--- src/rtl/matmul_feed_controller.sv ---
// matmul_feed_controller: feeds N skewed operand lanes into the systolic array, with clear/drain/done sequencing.
// Optional MATMUL_FEED_STALL_CNT_EN builds the FEED stall counter; otherwise stall_count is tied to 0.
module matmul_feed_controller #(
    parameter int N  = 3,
    parameter int W  = 16,
    parameter int KW = 8
) (
    input  logic            Clock,
    input  logic            Reset_n,
    input  logic            start,
    input  logic [KW-1:0]   k_len,
    input  logic            in_valid,
    output logic            in_ready,
    input  logic [N*W-1:0]  in_data,
    output logic            arr_clear,
    output logic            arr_en,
    output logic [N*W-1:0]  arr_data,
    output logic [N-1:0]    arr_valid,
    output logic            busy,
    output logic            done,
    output logic [15:0]     stall_count
);
    localparam int DW = $clog2(N + 1);
    typedef enum logic [2:0] {IDLE, CLEAR, FEED, DRAIN, DONE} state_t;
    state_t        state;
    logic [KW-1:0] k_lat, beat_cnt;
    logic [DW-1:0] drain_cnt;
    logic          xfer, sh, go;
    assign xfer = state == FEED && in_valid;
    assign sh   = xfer || state == DRAIN;
    assign go   = state == IDLE && start && k_len != '0;
    always_ff @(posedge Clock or negedge Reset_n) begin
        if (!Reset_n) begin
            state     <= IDLE;
            k_lat     <= '0;
            beat_cnt  <= '0;
            drain_cnt <= '0;
            in_ready  <= 1'b0;
            arr_clear <= 1'b0;
            arr_en    <= 1'b0;
            busy      <= 1'b0;
            done      <= 1'b0;
        end else begin
            arr_clear <= 1'b0;
            done      <= 1'b0;
            arr_en    <= sh;
            case (state)
                IDLE: if (go) begin
                    k_lat     <= k_len;
                    beat_cnt  <= '0;
                    drain_cnt <= '0;
                    arr_clear <= 1'b1;
                    busy      <= 1'b1;
                    state     <= CLEAR;
                end
                CLEAR: begin
                    in_ready <= 1'b1;
                    state    <= FEED;
                end
                FEED: if (in_valid) begin
                    if (beat_cnt != k_lat) beat_cnt <= beat_cnt + 1'b1;
                    if (beat_cnt == k_lat - 1'b1) begin
                        in_ready <= 1'b0;
                        state    <= DRAIN;
                    end
                end
                DRAIN: begin
                    drain_cnt <= drain_cnt + 1'b1;
                    if (drain_cnt == DW'(N - 1)) begin
                        done  <= 1'b1;
                        state <= DONE;
                    end
                end
                DONE: begin
                    busy  <= 1'b0;
                    state <= IDLE;
                end
                default: state <= IDLE;
            endcase
        end
    end
    // lane i is an (i+1)-deep chain; all lanes shift together so a stall keeps the diagonal intact
    for (genvar i = 0; i < N; i++) begin : g_lane
        logic [W-1:0] d [0:i];
        logic [i:0]   v;
        always_ff @(posedge Clock or negedge Reset_n) begin
            if (!Reset_n) begin
                for (int k = 0; k <= i; k++) d[k] <= '0;
                v <= '0;
            end else if (sh) begin
                d[0] <= xfer ? in_data[i*W +: W] : '0;
                v[0] <= xfer;
                for (int k = 1; k <= i; k++) begin
                    d[k] <= d[k-1];
                    v[k] <= v[k-1];
                end
            end
        end
        assign arr_data[i*W +: W] = d[i];
        assign arr_valid[i]       = v[i];
    end
`ifdef MATMUL_FEED_STALL_CNT_EN
    always_ff @(posedge Clock or negedge Reset_n) begin
        if (!Reset_n) stall_count <= '0;
        else if (go) stall_count <= '0;
        else if (state == FEED && !in_valid && stall_count != 16'hFFFF) stall_count <= stall_count + 1'b1;
    end
`else
    assign stall_count = '0;
`endif
endmodule

--- config.mk ---
export PLATFORM = asap7
export DESIGN_NAME = matmul_feed_controller
export DESIGN_NICKNAME = d
export VERILOG_FILES = /design/src/rtl/matmul_feed_controller.sv
export SDC_FILE = /design/constraint.sdc
export NUM_CORES = 1
export LEC_CHECK = 0
export BUFFER_PORTS_ARGS = -buffer_cell BUFx3_ASAP7_75t_R
export CORE_ASPECT_RATIO = 0.7
export CORE_MARGIN = 1
export CORE_UTILIZATION = 45
export CORNER = BC
export DETAILED_ROUTE_END_ITERATION = 8
export PLACE_DENSITY = 0.71
export SYNTH_ARGS = -nofsm -noshare
export SYNTH_HDL_FRONTEND = slang
export SYNTH_SLANG_ARGS = --single-unit
export TNS_END_PERCENT = 50
--- constraint.sdc ---
# times in ps, capacitances in fF
create_clock -name Clock -period 559 [get_ports Clock]
set_input_delay 83.85 -clock Clock [delete_from_list [all_inputs] [get_ports Clock]]
set_output_delay 83.85 -clock Clock [all_outputs]
set_load 1 [all_outputs]
# Word-level counts from Yosys, hierarchy flattened
# Index checks and enable logic that the tools add are counted.
# W data, S select, Z words.
# classes
n_eq_ne	12
add_sub_neg	3
n_reduce_logical	16
muxes	23
# ops
operator	n
$mux W16	3
$mux W8	3
$pmux W8 S2	1
$mux W3	4
$pmux W3 S4	1
$add A8 B1 Y8 const B	1
$eq A8 B8 Y1	1
$ne A8 B8 Y1	1
$reduce_and A4 Y1	2
$reduce_bool A2 Y1	4
$reduce_bool A8 Y1	1
$sub A8 B1 Y8 const B	1
$mux W1	7
$eq A3 B2 Y1 const B	2
$ne A2 B1 Y1 const B	3
$reduce_and A2 Y1	3
$ne A2 B2 Y1 const B	2
$pmux W1 S2	2
$pmux W2 S2	1
$eq A3 B1 Y1 const B	1
$eq A3 B3 Y1 const B	1
$logic_and A1 B1 Y1	3
$logic_not A3 Y1	1
$reduce_and A3 Y1	1
4 further kinds	4
# totals
inputBits	60
regBits	128

# Depth between registers and ports, before layout
# Gate-level depths: netlist of the first run.
# depth
ltp_word	5
ltp_mapped	8

# Worst setup path before layout of the first run
# No wires, ideal clock.
# synth_timing
path_type	input port to flip-flop
startpoint	input in_valid
endpoint	register beat_cnt[3]
setup_ps	14.8
setup_slack_ps	327.3
arrival_ps	217.0
cell_stages	8
path_cell_list	INVx1 OR3x1 BUFx3 AO21x1 BUFx3 OR4x1 NAND2x1 OA211x2
# synth_between
elab_chain_cells	2
# synth_rtl
item	line_no	rtl
start, declared	12	input logic in_valid,
$ne A2 B2 Y1 (no line)	n/a	
$reduce_and A4 Y1 (no line)	n/a	
end signal, assigned	61	if (beat_cnt != k_lat) beat_cnt <= beat_cnt + 1'b1;
end, declared	26	logic [KW-1:0] k_lat, beat_cnt;
# No other way between the ends.
# A chain may end at the register's enable or synchronous reset.

# Worst setup path after layout of the first run
# layout_timing
startpoint	register state[1]
endpoint	register g_lane[2].d (netlist bit arr_data[36])
# layout_between
elab_chain_cells	3
word_cells_on_any_way	4
# layout_rtl
item	line_no	rtl
start, declared	25	state_t state;
start signal, assigned	34	state <= IDLE;
start signal, assigned	54	state <= CLEAR;
start signal, assigned	58	state <= FEED;
$eq A3 B2 Y1	29	assign xfer = state == FEED && in_valid;
$logic_and A1 B1 Y1	29	
$logic_or A1 B1 Y1 *	30	assign sh = xfer || state == DRAIN;
end signal, assigned by index	94	d[k] <= d[k-1];
end, declared	84	logic [W-1:0] d [0:i];
# Mark *: on every way between the ends. The rest lies on a longest branch, timed or not.

==> out/results.tsv, run 1 <==
metric	value	unit
die_x	18.7	µm
htree_levels	4	
cts_made_buffers	17	
place_area	100	µm²
clock.fmax	2.65	GHz
die_area	255	µm²
grt_max_degree	91	
clkSlewWorstSetupHoldPaths	11	ps
netlist_instances	579	
crit_fanout	75	
tns	0	ps
relSlewSlack	0.243	
min_period_over_period	0.675	
areaGrowthSynthToFinish	21.5	%
antenna_left	0	
cp-end-kind	flip-flop	
cpLargestDelayFamily	simple AND/OR/NAND/NOR gates	
synth_cell_types	26	
min_path_type	input pin to async pin	
routabilityCongestion	0.516	
power_leakage	51.1	nW
path_buf_inv	1	
maxSlewViolCount	0	
io_pins	132	
initial_core_util	0.465	
post-synth-top-count-cell	DFFASRHQNx1	
antenna_cells	0	
period_minus_slack	377	ps
core	189	µm²
power.density	18300	nW/µm²
max_stage_delay	93	ps
vdd.ir_drop.worst	0.00875	V
cts_tree	done	
grt_pass1_wl	2.63	mm
grt_remaining_overflow	0	
cts.sinks	125	
post-place-ws	181	ps
nNetsFinal	833	
cp_cell_sequence	OR3x4, NAND2x2, BUFx6f, OA21x2	
synth_area	87.6	µm²
synth.largest_area_cell	DFFASRHQNx1	
synth_ff_type	DFFASRHQNx1	
cp.required	605	ps
hold_viol	0	
routedWlPerCell	1.89	µm
synthTopCellsByCount	125 x DFFASRHQNx1, 84 x OA21x2, 78 x BUFx2	
final.setup.worst_slack	182	ps
cp.arrival	423	ps
postSynthAreaPerCell	0.151	µm²
skew	3.81	ps
via_per_inst	6.55	
grt_pass1_vias	5316	
cts_buffer_depth	2	
yosysWarnings	1	
cts_resized	0	
drt_iter0_markers	147	
firstDrtPassIters	4	
ys_seq_area_frac	0.541	
vias	5700	
post-route-cell-area	106	µm²
slowest_stage	NAND2x2	
rsz0062_at_grt	no	
drt_wl_total	1.65	mm
status	finished clean	
worst-setup-path-type	flip-flop to flip-flop	
drc	0	
finalSetupViolCount	0	
rows	42	
ys_ff_latch	125	
async_flop_share	1.00	
layout-drive-gt1-share	0.331	
cts_setup_buffers	0	
holdBufCountCts	0	
start_kind	flip-flop	
grt_use_total	0.0819	
place_hpwl	1.17	mm
synth_top_area_share	0.541	
tightest_slew	242	ps
clock_latency	63	ps
synth_area_leaders	DFFASRHQNx1 54%, OA21x2 9.8%, OAI21x1 7.6%	
cap_violations	0	
io_buffers	115	
cts_root_buffer	BUFx4	
die_h	13.7	µm
## per-layer routing
layer	routed length, µm	GRT usage
M7	0	0
M6	0	0
M5	71	0.0265
M4	193	0.0345
M3	750	0.150
M2	630	0.195
## cells in the final DEF (no fill, tap or decap)
cell type / n
DFFASRHQNx1: 125
TIEHIx1: 125
BUFx3: 117
OA21x2: 84
INVx1: 68
OAI21x1: 57
NAND2x1: 41
AND3x1: 20
AO21x1: 20
AOI21x1: 18
TIELOx1: 16
BUFx10: 16
NOR2x1: 13
XNOR2x2: 12
OR3x1: 9
OR4x1: 6
AND4x1: 5
INVx4: 5
BUFx12: 4
INVx3: 3
AND2x2: 3
INVx5: 3
NAND2x2: 2
AND3x2: 2
OA211x2: 2
BUFx16f: 2
OR3x4: 1
OR2x2: 1
NAND3x1: 1
AO221x1: 1
AO32x1: 1
BUFx4: 1
BUFx8: 1
BUFx6f: 1
## cell type report
type / count / area [µm²]
inverter: 69 / 3.05
fill: 946 / 82.2
clock inverter: 10 / 0.889
timing repair buffer: 120 / 11.0
tie: 141 / 6.17
sequential: 125 / 47.4
clock buffer: 22 / 4.48
multi-input combinational: 299 / 31.0
tap: 84 / 2.45
## worst register-to-register path, stage delays in order, from the launching register on
cell and delay, ps:
DFFASRHQNx1 64, OR3x4 78, NAND2x2 120, BUFx6f 41, OA21x2 60
## worst paths after layout
check / from / endpoint / slack, ps / cells after the start
worst max-delay path: state[1]$_DFFE_PN0P_ / arr_data[36]$_DFFE_PN0P_ / 182 / 4
worst max register to register: state[1]$_DFFE_PN0P_ / arr_data[36]$_DFFE_PN0P_ / 182 / 4
worst min-delay path: Reset_n / g_lane[2].d[37]$_DFFE_PN0P_ / 14 / 1
min in group Clock: k_len[6] / k_lat[6]$_DFFE_PN0P_ / 33 / 2
worst min register to register: g_lane[1].v[0]$_DFFE_PN0P_ / g_lane[1].v[0]$_DFFE_PN0P_ / 39 / 1
max in group asynchronous: Reset_n / g_lane[1].d[21]$_DFFE_PN0P_ / 407 / 4
## report_power, final
part	leakage [nW]	total [mW]	switching (mW)	internal, mW
clock	4.94	0.386	0.150	0.235
combinational	31.2	0.847	0.383	0.464
sequential	15.0	0.719	0.131	0.587
## metrics by stage
step | instances | hold WS, ps | power, mW | utilization
6_report | 870 | 14.4 | 1.95 | 0.564
5_1_grt | 870 | 11.7 | 2.02 | 0.564
4_1_cts | 868 | 33.3 | 1.95 | 0.561
3_5_place_dp | 836 | 39.1 | 1.57 | 0.533
3_3_place_gp | 836 | 38.3 | 1.55 | 0.533
2_1_floorplan | 718 | 37.1 | 1.42 | -
## state kept, by name (all words and copies together), names as in the netlist
| name | cells |
|---|---|
| g_lane.v | 3 |
| busy | 1 |
| state | 3 |
| done | 1 |
| in_ready | 1 |
| arr_clear | 1 |
| beat_cnt | 8 |
| arr_en | 1 |
| drain_cnt | 2 |
| g_lane.d | 64 |
| arr_data | 32 |
| k_lat | 8 |
## kinds of logic (layout without fill, tap and decap cells)
group,count (synthesis),in the layout,share of synthesized area
AND/OR/NAND/NOR,104,104,0.107
buffers and inverters,153,221,0.106
XOR/XNOR,12,12,0.0220
flip-flops,125,125,0.541
other,2,141,0.000998
AO/OA/AOI/OAI,183,183,0.223
Power figures use the tool's default switching activity.
==> run 2: changes to the inputs <==
--- a/config.mk
+++ b/config.mk
@@ -5,6 +5,7 @@
 export SDC_FILE = /design/constraint.sdc
 export NUM_CORES = 1
 export LEC_CHECK = 0
+export ABC_AREA = 1
 export BUFFER_PORTS_ARGS = -buffer_cell BUFx3_ASAP7_75t_R
 export CORE_ASPECT_RATIO = 0.7
 export CORE_MARGIN = 1
==> constraint.sdc (replaced) <==
# times in ps, capacitances in fF
create_clock -name Clock -period 360 [get_ports Clock]
set_input_delay 54 -clock Clock [delete_from_list [all_inputs] [get_ports Clock]]
set_output_delay 54 -clock Clock [all_outputs]
set_load 1 [all_outputs]
==> run 2 against run 1 <==
Cell count is 3.6% higher. Register-to-register slack worse by 84 ps. Count of clock-buffer cells in the layout stayed put. Combinational power is 43% higher. Power is 41% higher. Critical path type unchanged.
==> out/results.tsv, run 2 <==
metric	value	unit	change
status	finished clean		unchanged
yosysWarnings	1		unchanged
cpLargestDelayFamily	compound AO/OA/AOI/OAI gates		was simple AND/OR/NAND/NOR gates
cts_buffer_depth	2		unchanged
min_path_type	input pin to flip-flop		was input pin to async pin
synthTopCellsByCount	125 x DFFASRHQNx1, 110 x INVx1, 68 x BUFx2		was 125 x DFFASRHQNx1, 84 x OA21x2, 78 x BUFx2
nNetsFinal	864		was 833
grt_max_degree	67		was 91
clkSlewWorstSetupHoldPaths	11	ps	about the same
hold_viol	0		unchanged
synth_top_area_share	0.545		was 0.541
layout-drive-gt1-share	0.263		was 0.331
path_buf_inv	2		was 1
initial_core_util	0.462		was 0.465
post-synth-top-count-cell	DFFASRHQNx1		unchanged
drc	0		unchanged
die_h	13.6	µm	was 13.7 µm
relSlewSlack	0.325		was 0.243
place_hpwl	1.17	mm	about the same
cp-end-kind	flip-flop		unchanged
final_cell_mix	125 x DFFASRHQNx1, 125 x TIEHIx1, 121 x BUFx3		was 125 x DFFASRHQNx1, 125 x TIEHIx1, 117 x BUFx3
cts_setup_buffers	0		unchanged
power.density	25900	nW/µm²	was 18,300 nW/µm²
final.setup.worst_slack	98.2	ps	was 182 ps
max_stage_delay	57	ps	was 93 ps
synth_ff_type	DFFASRHQNx1		unchanged
core	188	µm²	was 189 µm²
routedWlPerCell	1.82	µm	was 1.89 µm
synth_cell_types	31		was 26
antenna_cells	0		unchanged
io_pins	132		unchanged
clock_latency	64	ps	was 63 ps
postSynthAreaPerCell	0.146	µm²	was 0.151 µm²
skew	6.82	ps	was 3.81 ps
die_x	18.6	µm	was 18.7 µm
firstDrtPassIters	4		unchanged
min_period_over_period	0.727		was 0.675
areaGrowthSynthToFinish	22.1	%	was 21.5%
grt_remaining_overflow	0		unchanged
post-route-cell-area	106	µm²	about the same
netlist_instances	597		was 579
synth.largest_area_cell	DFFASRHQNx1		unchanged
start_kind	flip-flop		unchanged
vias	5763		was 5,700
rsz0062_at_grt	no		unchanged
grt_use_total	0.0819		about the same
ys_seq_area_frac	0.545		was 0.541
instances_no_fill	901		was 870
period_minus_slack	262	ps	was 377 ps
maxSlewViolCount	0		unchanged
power_leakage	48.2	nW	was 51.1 nW
tightest_slew	216	ps	was 242 ps
cap_violations	0		unchanged
dp.cells	862		was 836
rows	42		unchanged
cp_cell_sequence	NOR2x1, AND2x2, AO21x2, INVx1, BUFx3, AO32x1		was OR3x4, NAND2x2, BUFx6f, OA21x2
cts.sinks	125		unchanged
post-place-ws	96.6	ps	was 181 ps
finalSetupViolCount	0		unchanged
synth_area	86.9	µm²	was 87.6 µm²
worst-setup-path-type	flip-flop to flip-flop		unchanged
grt_pass1_vias	5453		was 5,316
ys_ff_latch	125		unchanged
synth_area_leaders	DFFASRHQNx1 55%, AO32x1 6.4%, NOR2x1 6.0%		was DFFASRHQNx1 54%, OA21x2 9.8%, OAI21x1 7.6%
crit_fanout	49		was 75
io_buffers	115		unchanged
place_area	100	µm²	about the same
grt_pass1_wl	2.64	mm	was 2.63 mm
largest_reg_flops	64		unchanged
tns	0	ps	unchanged
drt_wl_total	1.64	mm	was 1.65 mm
routabilityCongestion	0.547		was 0.516
cts_tree	done		unchanged
regMostFlops	g_lane.d		unchanged
vdd.ir_drop.worst	0.0110	V	was 0.00875 V
via_per_inst	6.40		was 6.55
async_flop_share	1.00		unchanged
cts_root_buffer	BUFx4		unchanged
slowest_stage	DFFASRHQNx1		was NAND2x2
htree_levels	4		unchanged
clock.fmax	3.82	GHz	was 2.65 GHz
cp.arrival	309	ps	was 423 ps
cp.required	407	ps	was 605 ps
antenna_left	0		unchanged
die_area	254	µm²	was 255 µm²
drt_iter0_markers	116		was 147
cts_made_buffers	17		unchanged
## run 2: cell types whose count changed after synthesis, sizes merged, moves of 33 or more
cell / change
OAI21: -49
AO32: +47
OA21: -63
INV: +42
NOR2: +51
AO21: +33
## run 2: repair_timing
item / CTS / global route
hold buffers: 0 / 7
resized for setup: 0 / 0
endpoints found under the hold margin: 0 / 7
## run 2: routing by layer
metal | routed length, µm | vias up | track usage
M1 | - | 2134 | -
M2 | 620 | 3172 | 0.185
M3 | 747 | 374 | 0.154
M4 | 198 | 83 | 0.0361
M5 | 70 | 0 | 0.0304
M6 | 0 | 0 | 0
M7 | 0 | - | 0
## run 2: cell type report
type	instances	area, µm²
Fill cell	983	81.9
Sequential cell	125	47.4
Multi-Input combinational cell	278	28.2
Timing Repair Buffer	130	11.4
Tie cell	141	6.17
Inverter	111	4.90
Clock buffer	22	4.42
Tap cell	84	2.45
Clock inverter	10	1.12
## run 2: report_power, final
group          internal (mW)  total (mW)  switching (mW)  leakage (nW)
sequential             0.802       0.947           0.145          13.6
combinational          0.590        1.21           0.618          29.7
clock                  0.360       0.595           0.234          4.89
total                   1.75        2.75           0.997          48.2
## run 2: cells by family after synthesis
group                  Yosys count  share of synthesized area
flip-flops                     125                      0.545
other                            2                    0.00101
AO/OA/AOI/OAI                  136                      0.162
XOR/XNOR                        14                     0.0262
AND/OR/NAND/NOR                128                      0.137
buffers and inverters          192                      0.129
## run 2: final timing paths
| path | slack (ps) | to | depth (start not counted) | startpoint |
|---|---|---|---|---|
| worst max-delay path | 98 | g_lane[0].d[8]$_DFFE_PN0P_ | 6 | state[0]$_DFFE_PN0P_ |
| worst min-delay path | 3 | k_lat[6]$_DFFE_PN0P_ | 2 | k_len[6] |
| worst max register to register | 98 | g_lane[0].d[8]$_DFFE_PN0P_ | 6 | state[0]$_DFFE_PN0P_ |
| worst min register to register | 38 | busy$_DFFE_PN0P_ | 1 | busy$_DFFE_PN0P_ |
| max in group asynchronous | 260 | g_lane[1].d[26]$_DFFE_PN0P_ | 2 | Reset_n |
| min in group asynchronous | 4 | g_lane[0].d[11]$_DFFE_PN0P_ | 1 | Reset_n |
## run 2: stage by stage
stage / power (mW) / hold WS, ps / util
finish: 2.75 / 3.07 / 0.564
global route: 2.85 / 0.295 / 0.564
CTS: 2.76 / 2.67 / 0.561
detailed placement: 2.17 / 38.5 / 0.532
global placement: 2.15 / 38.6 / 0.532
floorplan: 2.00 / 36.2 / -
==> run 3: changes to the inputs <==
--- a/config.mk
+++ b/config.mk
@@ -12,7 +12,7 @@
 export CORE_UTILIZATION = 45
 export CORNER = BC
 export DETAILED_ROUTE_END_ITERATION = 8
-export PLACE_DENSITY = 0.71
+export PLACE_DENSITY = 0.74
 export SYNTH_ARGS = -nofsm -noshare
 export SYNTH_HDL_FRONTEND = slang
 export SYNTH_SLANG_ARGS = --single-unit
==> constraint.sdc (replaced) <==
# times in ps, capacitances in fF
create_clock -name Clock -period 210 [get_ports Clock]
set_input_delay 31.5 -clock Clock [delete_from_list [all_inputs] [get_ports Clock]]
set_output_delay 31.5 -clock Clock [all_outputs]
set_load 1 [all_outputs]
==> run 3 against run 2 <==
Clock skew shrank 2.3 ps. Count of clock-buffer cells in the layout down 4. Sequential power rose by 68%. Cell count up 15%. Sequential cell count stayed put. Worst setup slack got worse by 91 ps. Critical endpoint is now beat_cnt[3]$_DFFE_PN0P_. Routed wire length increased by 4.6%. Register-to-register slack got worse by 91 ps. Critical path type unchanged. First-iteration DRC count is 0.86% lower. Combinational power rose by 88%. Sequential share of layout area shrank 3.8 points. Clock power grew 60%.
==> out/results.tsv, run 3 (synthesis results as in run 2) <==
metric	value	unit	change
status	finished clean		unchanged
vias	6191		was 5,763
tightest_slew	77.7	ps	was 216 ps
drc	0		unchanged
path_depth	7		was 6
cts_made_buffers	17		unchanged
grt_use_total	0.0870		was 0.0819
worst-setup-path-type	flip-flop to flip-flop		unchanged
drt_iter0_markers	115		was 116
min_path_type	input pin to flip-flop		unchanged
start_kind	flip-flop		unchanged
die_h	13.6	µm	unchanged
final_cell_mix	142 x BUFx3, 125 x DFFASRHQNx1, 125 x TIEHIx1		was 125 x DFFASRHQNx1, 125 x TIEHIx1, 121 x BUFx3
crit_fanout	52		was 49
regArea	47.4	µm²	unchanged
grt_remaining_overflow	0		unchanged
nNetsFinal	999		was 864
min_period_over_period	0.964		was 0.727
place_hpwl	1.18	mm	was 1.17 mm
combPwrFrac	0.472		was 0.439
clkSlewWorstSetupHoldPaths	13	ps	was 11 ps
p_sw	1.76	mW	was 0.997 mW
relSlewSlack	0.757		was 0.325
switching_share	0.367		was 0.362
max_stage_delay	44	ps	was 57 ps
areaGrowthSynthToFinish	33.5	%	was 22.1%
cts.sinks	125		unchanged
wl_m4	211	µm	was 198 µm
firstDrtPassIters	3		was 4
fillerInstances	986		was 983
htree_levels	4		unchanged
power_frac_seq	0.331		was 0.344
io_pins	132		unchanged
period_minus_slack	202	ps	was 262 ps
io_buffers	115		unchanged
grt_pass1_vias	5879		was 5,453
path_buf_inv	3		was 2
tns	0	ps	unchanged
hold_viol	0		unchanged
layout_commonest_cell	BUFx3		
worstSetupEndpoint	beat_cnt[3]$_DFFE_PN0P_		was g_lane[0].d[8]$_DFFE_PN0P_
cp.arrival	248	ps	was 309 ps
route.m3.wl	785	µm	was 747 µm
via_per_inst	5.98		was 6.40
cp.required	256	ps	was 407 ps
die_area	254	µm²	unchanged
r2r-start	state[0]$_DFFE_PN0P_		unchanged
drt_wl_total	1.71	mm	was 1.64 mm
antenna_cells	0		unchanged
grt_pass1_wl	2.83	mm	was 2.64 mm
core	188	µm²	unchanged
cpLargestDelayFamily	buffers and inverters		was compound AO/OA/AOI/OAI gates
multi_input_area	28.2	µm²	unchanged
cts_root_buffer	BUFx4		unchanged
layout-drive-gt1-share	0.368		was 0.263
r2r-end	beat_cnt[3]$_DFFE_PN0P_		was g_lane[0].d[8]$_DFFE_PN0P_
cts_resized	0		unchanged
grt_max_degree	53		was 67
finalSetupViolCount	0		unchanged
largest_reg_flops	64		unchanged
routedWlPerCell	1.65	µm	was 1.82 µm
cp-end-kind	flip-flop		unchanged
cap_violations	0		unchanged
wl_m2	664	µm	was 620 µm
clock.fmax	4.94	GHz	was 3.82 GHz
vdd.ir_drop.worst	0.0182	V	was 0.0110 V
total_power	4.80	mW	was 2.75 mW
initial_core_util	0.462		unchanged
cts_tree	done		unchanged
cts_buffer_depth	2		unchanged
antenna_left	0		unchanged
ff2ff_setup_slack	8	ps	was 98 ps
ff2ff_path_depth	7		was 6
post-route-cell-area	116	µm²	was 106 µm²
maxSlewViolCount	0		unchanged
place_area	102	µm²	was 100 µm²
critPathLaunch	state[0]$_DFFE_PN0P_		unchanged
power.density	41400	nW/µm²	was 25,900 nW/µm²
skew	4.54	ps	was 6.82 ps
cp_common_cell	AO21x1		
rows	42		unchanged
power_leakage	54.8	nW	was 48.2 nW
routabilityCongestion	0.548		was 0.547
clock_latency	62	ps	was 64 ps
slowest_stage	DFFASRHQNx1		unchanged
cp_cell_sequence	BUFx3, AND3x2, BUFx6f, INVx1, AO21x1, NOR2x1, AO21x1		was NOR2x1, AND2x2, AO21x2, INVx1, BUFx3, AO32x1
power.internal	3.04	mW	was 1.75 mW
regMostFlops	g_lane.d		unchanged
p_clk_frac	0.198		was 0.216
die_x	18.6	µm	unchanged
[run 3: area by class of cell]
class | count | share of cell area
tie | 141 | 0.0532
inverter | 111 | 0.0422
tap | 84 | 0.0211
sequential | 125 | 0.409
clock buffer | 18 | 0.0310
multi-input combinational | 278 | 0.243
clock inverter | 14 | 0.0129
timing repair buffer | 265 | 0.188
[run 3: power by group through the flow]
stage	sequential, mW	combinational, mW	clock (mW)
after floorplan	1.59	1.83	0
after global placement	1.60	2.16	0
after detailed placement	1.61	2.18	0
after CTS	1.59	2.24	0.954
after global routing	1.61	2.39	0.990
final	1.59	2.27	0.950
[run 3: per-stage QoR]
step	instances	utilization	hold WS, ps	worst slack [ps]
5_1_grt	1036	0.617	1.98	-0.630
6_report	1036	0.617	5.21	7.56
4_1_cts	1031	0.614	0.225	3.49
3_3_place_gp	882	0.542	38.5	8.88
2_1_floorplan	736	-	14.6	6.77
3_5_place_dp	882	0.542	38.7	6.36
[run 3: how the worst min path moves through the flow]
stage | startpoint | endpoint | slack [ps] | depth (start not counted)
after global routing | in_data[43] | g_lane[2].d[43]$_DFFE_PN0P_ | 2 | 4
after CTS | in_valid | g_lane[0].d[2]$_DFFE_PN0P_ | 0.2 | 2
after floorplan | Reset_n | arr_clear$_DFF_PN0_ | 15 | 0
final | in_data[43] | g_lane[2].d[43]$_DFFE_PN0P_ | 5 | 4
after detailed placement | in_ready$_DFFE_PN0P_ | in_ready$_DFFE_PN0P_ | 39 | 1
after global placement | in_ready$_DFFE_PN0P_ | in_ready$_DFFE_PN0P_ | 39 | 1
[run 3: repair_timing]
item                       in CTS  in global routing
setup buffers                   0                  4
hold buffers                  117                  1
setup endpoints to repair       0                 49
hold endpoints to repair       79                  7
[run 3: worst reg2reg max path: stages (launching register included)]
cell and delay, ps:
DFFASRHQNx1 44, BUFx3 19, AND3x2 23, BUFx6f 27, INVx1 31, AO21x1 23, NOR2x1 8, AO21x1 12
[run 3: layer usage]
metal / up-vias / share of wire / track usage
M1: 2402 / - / -
M2: 3316 / 0.39 / 0.206
M3: 399 / 0.46 / 0.160
M4: 74 / 0.12 / 0.0392
M5: 0 / 0.029 / 0.0242
M6: 0 / 0 / 0
M7: - / 0 / 0
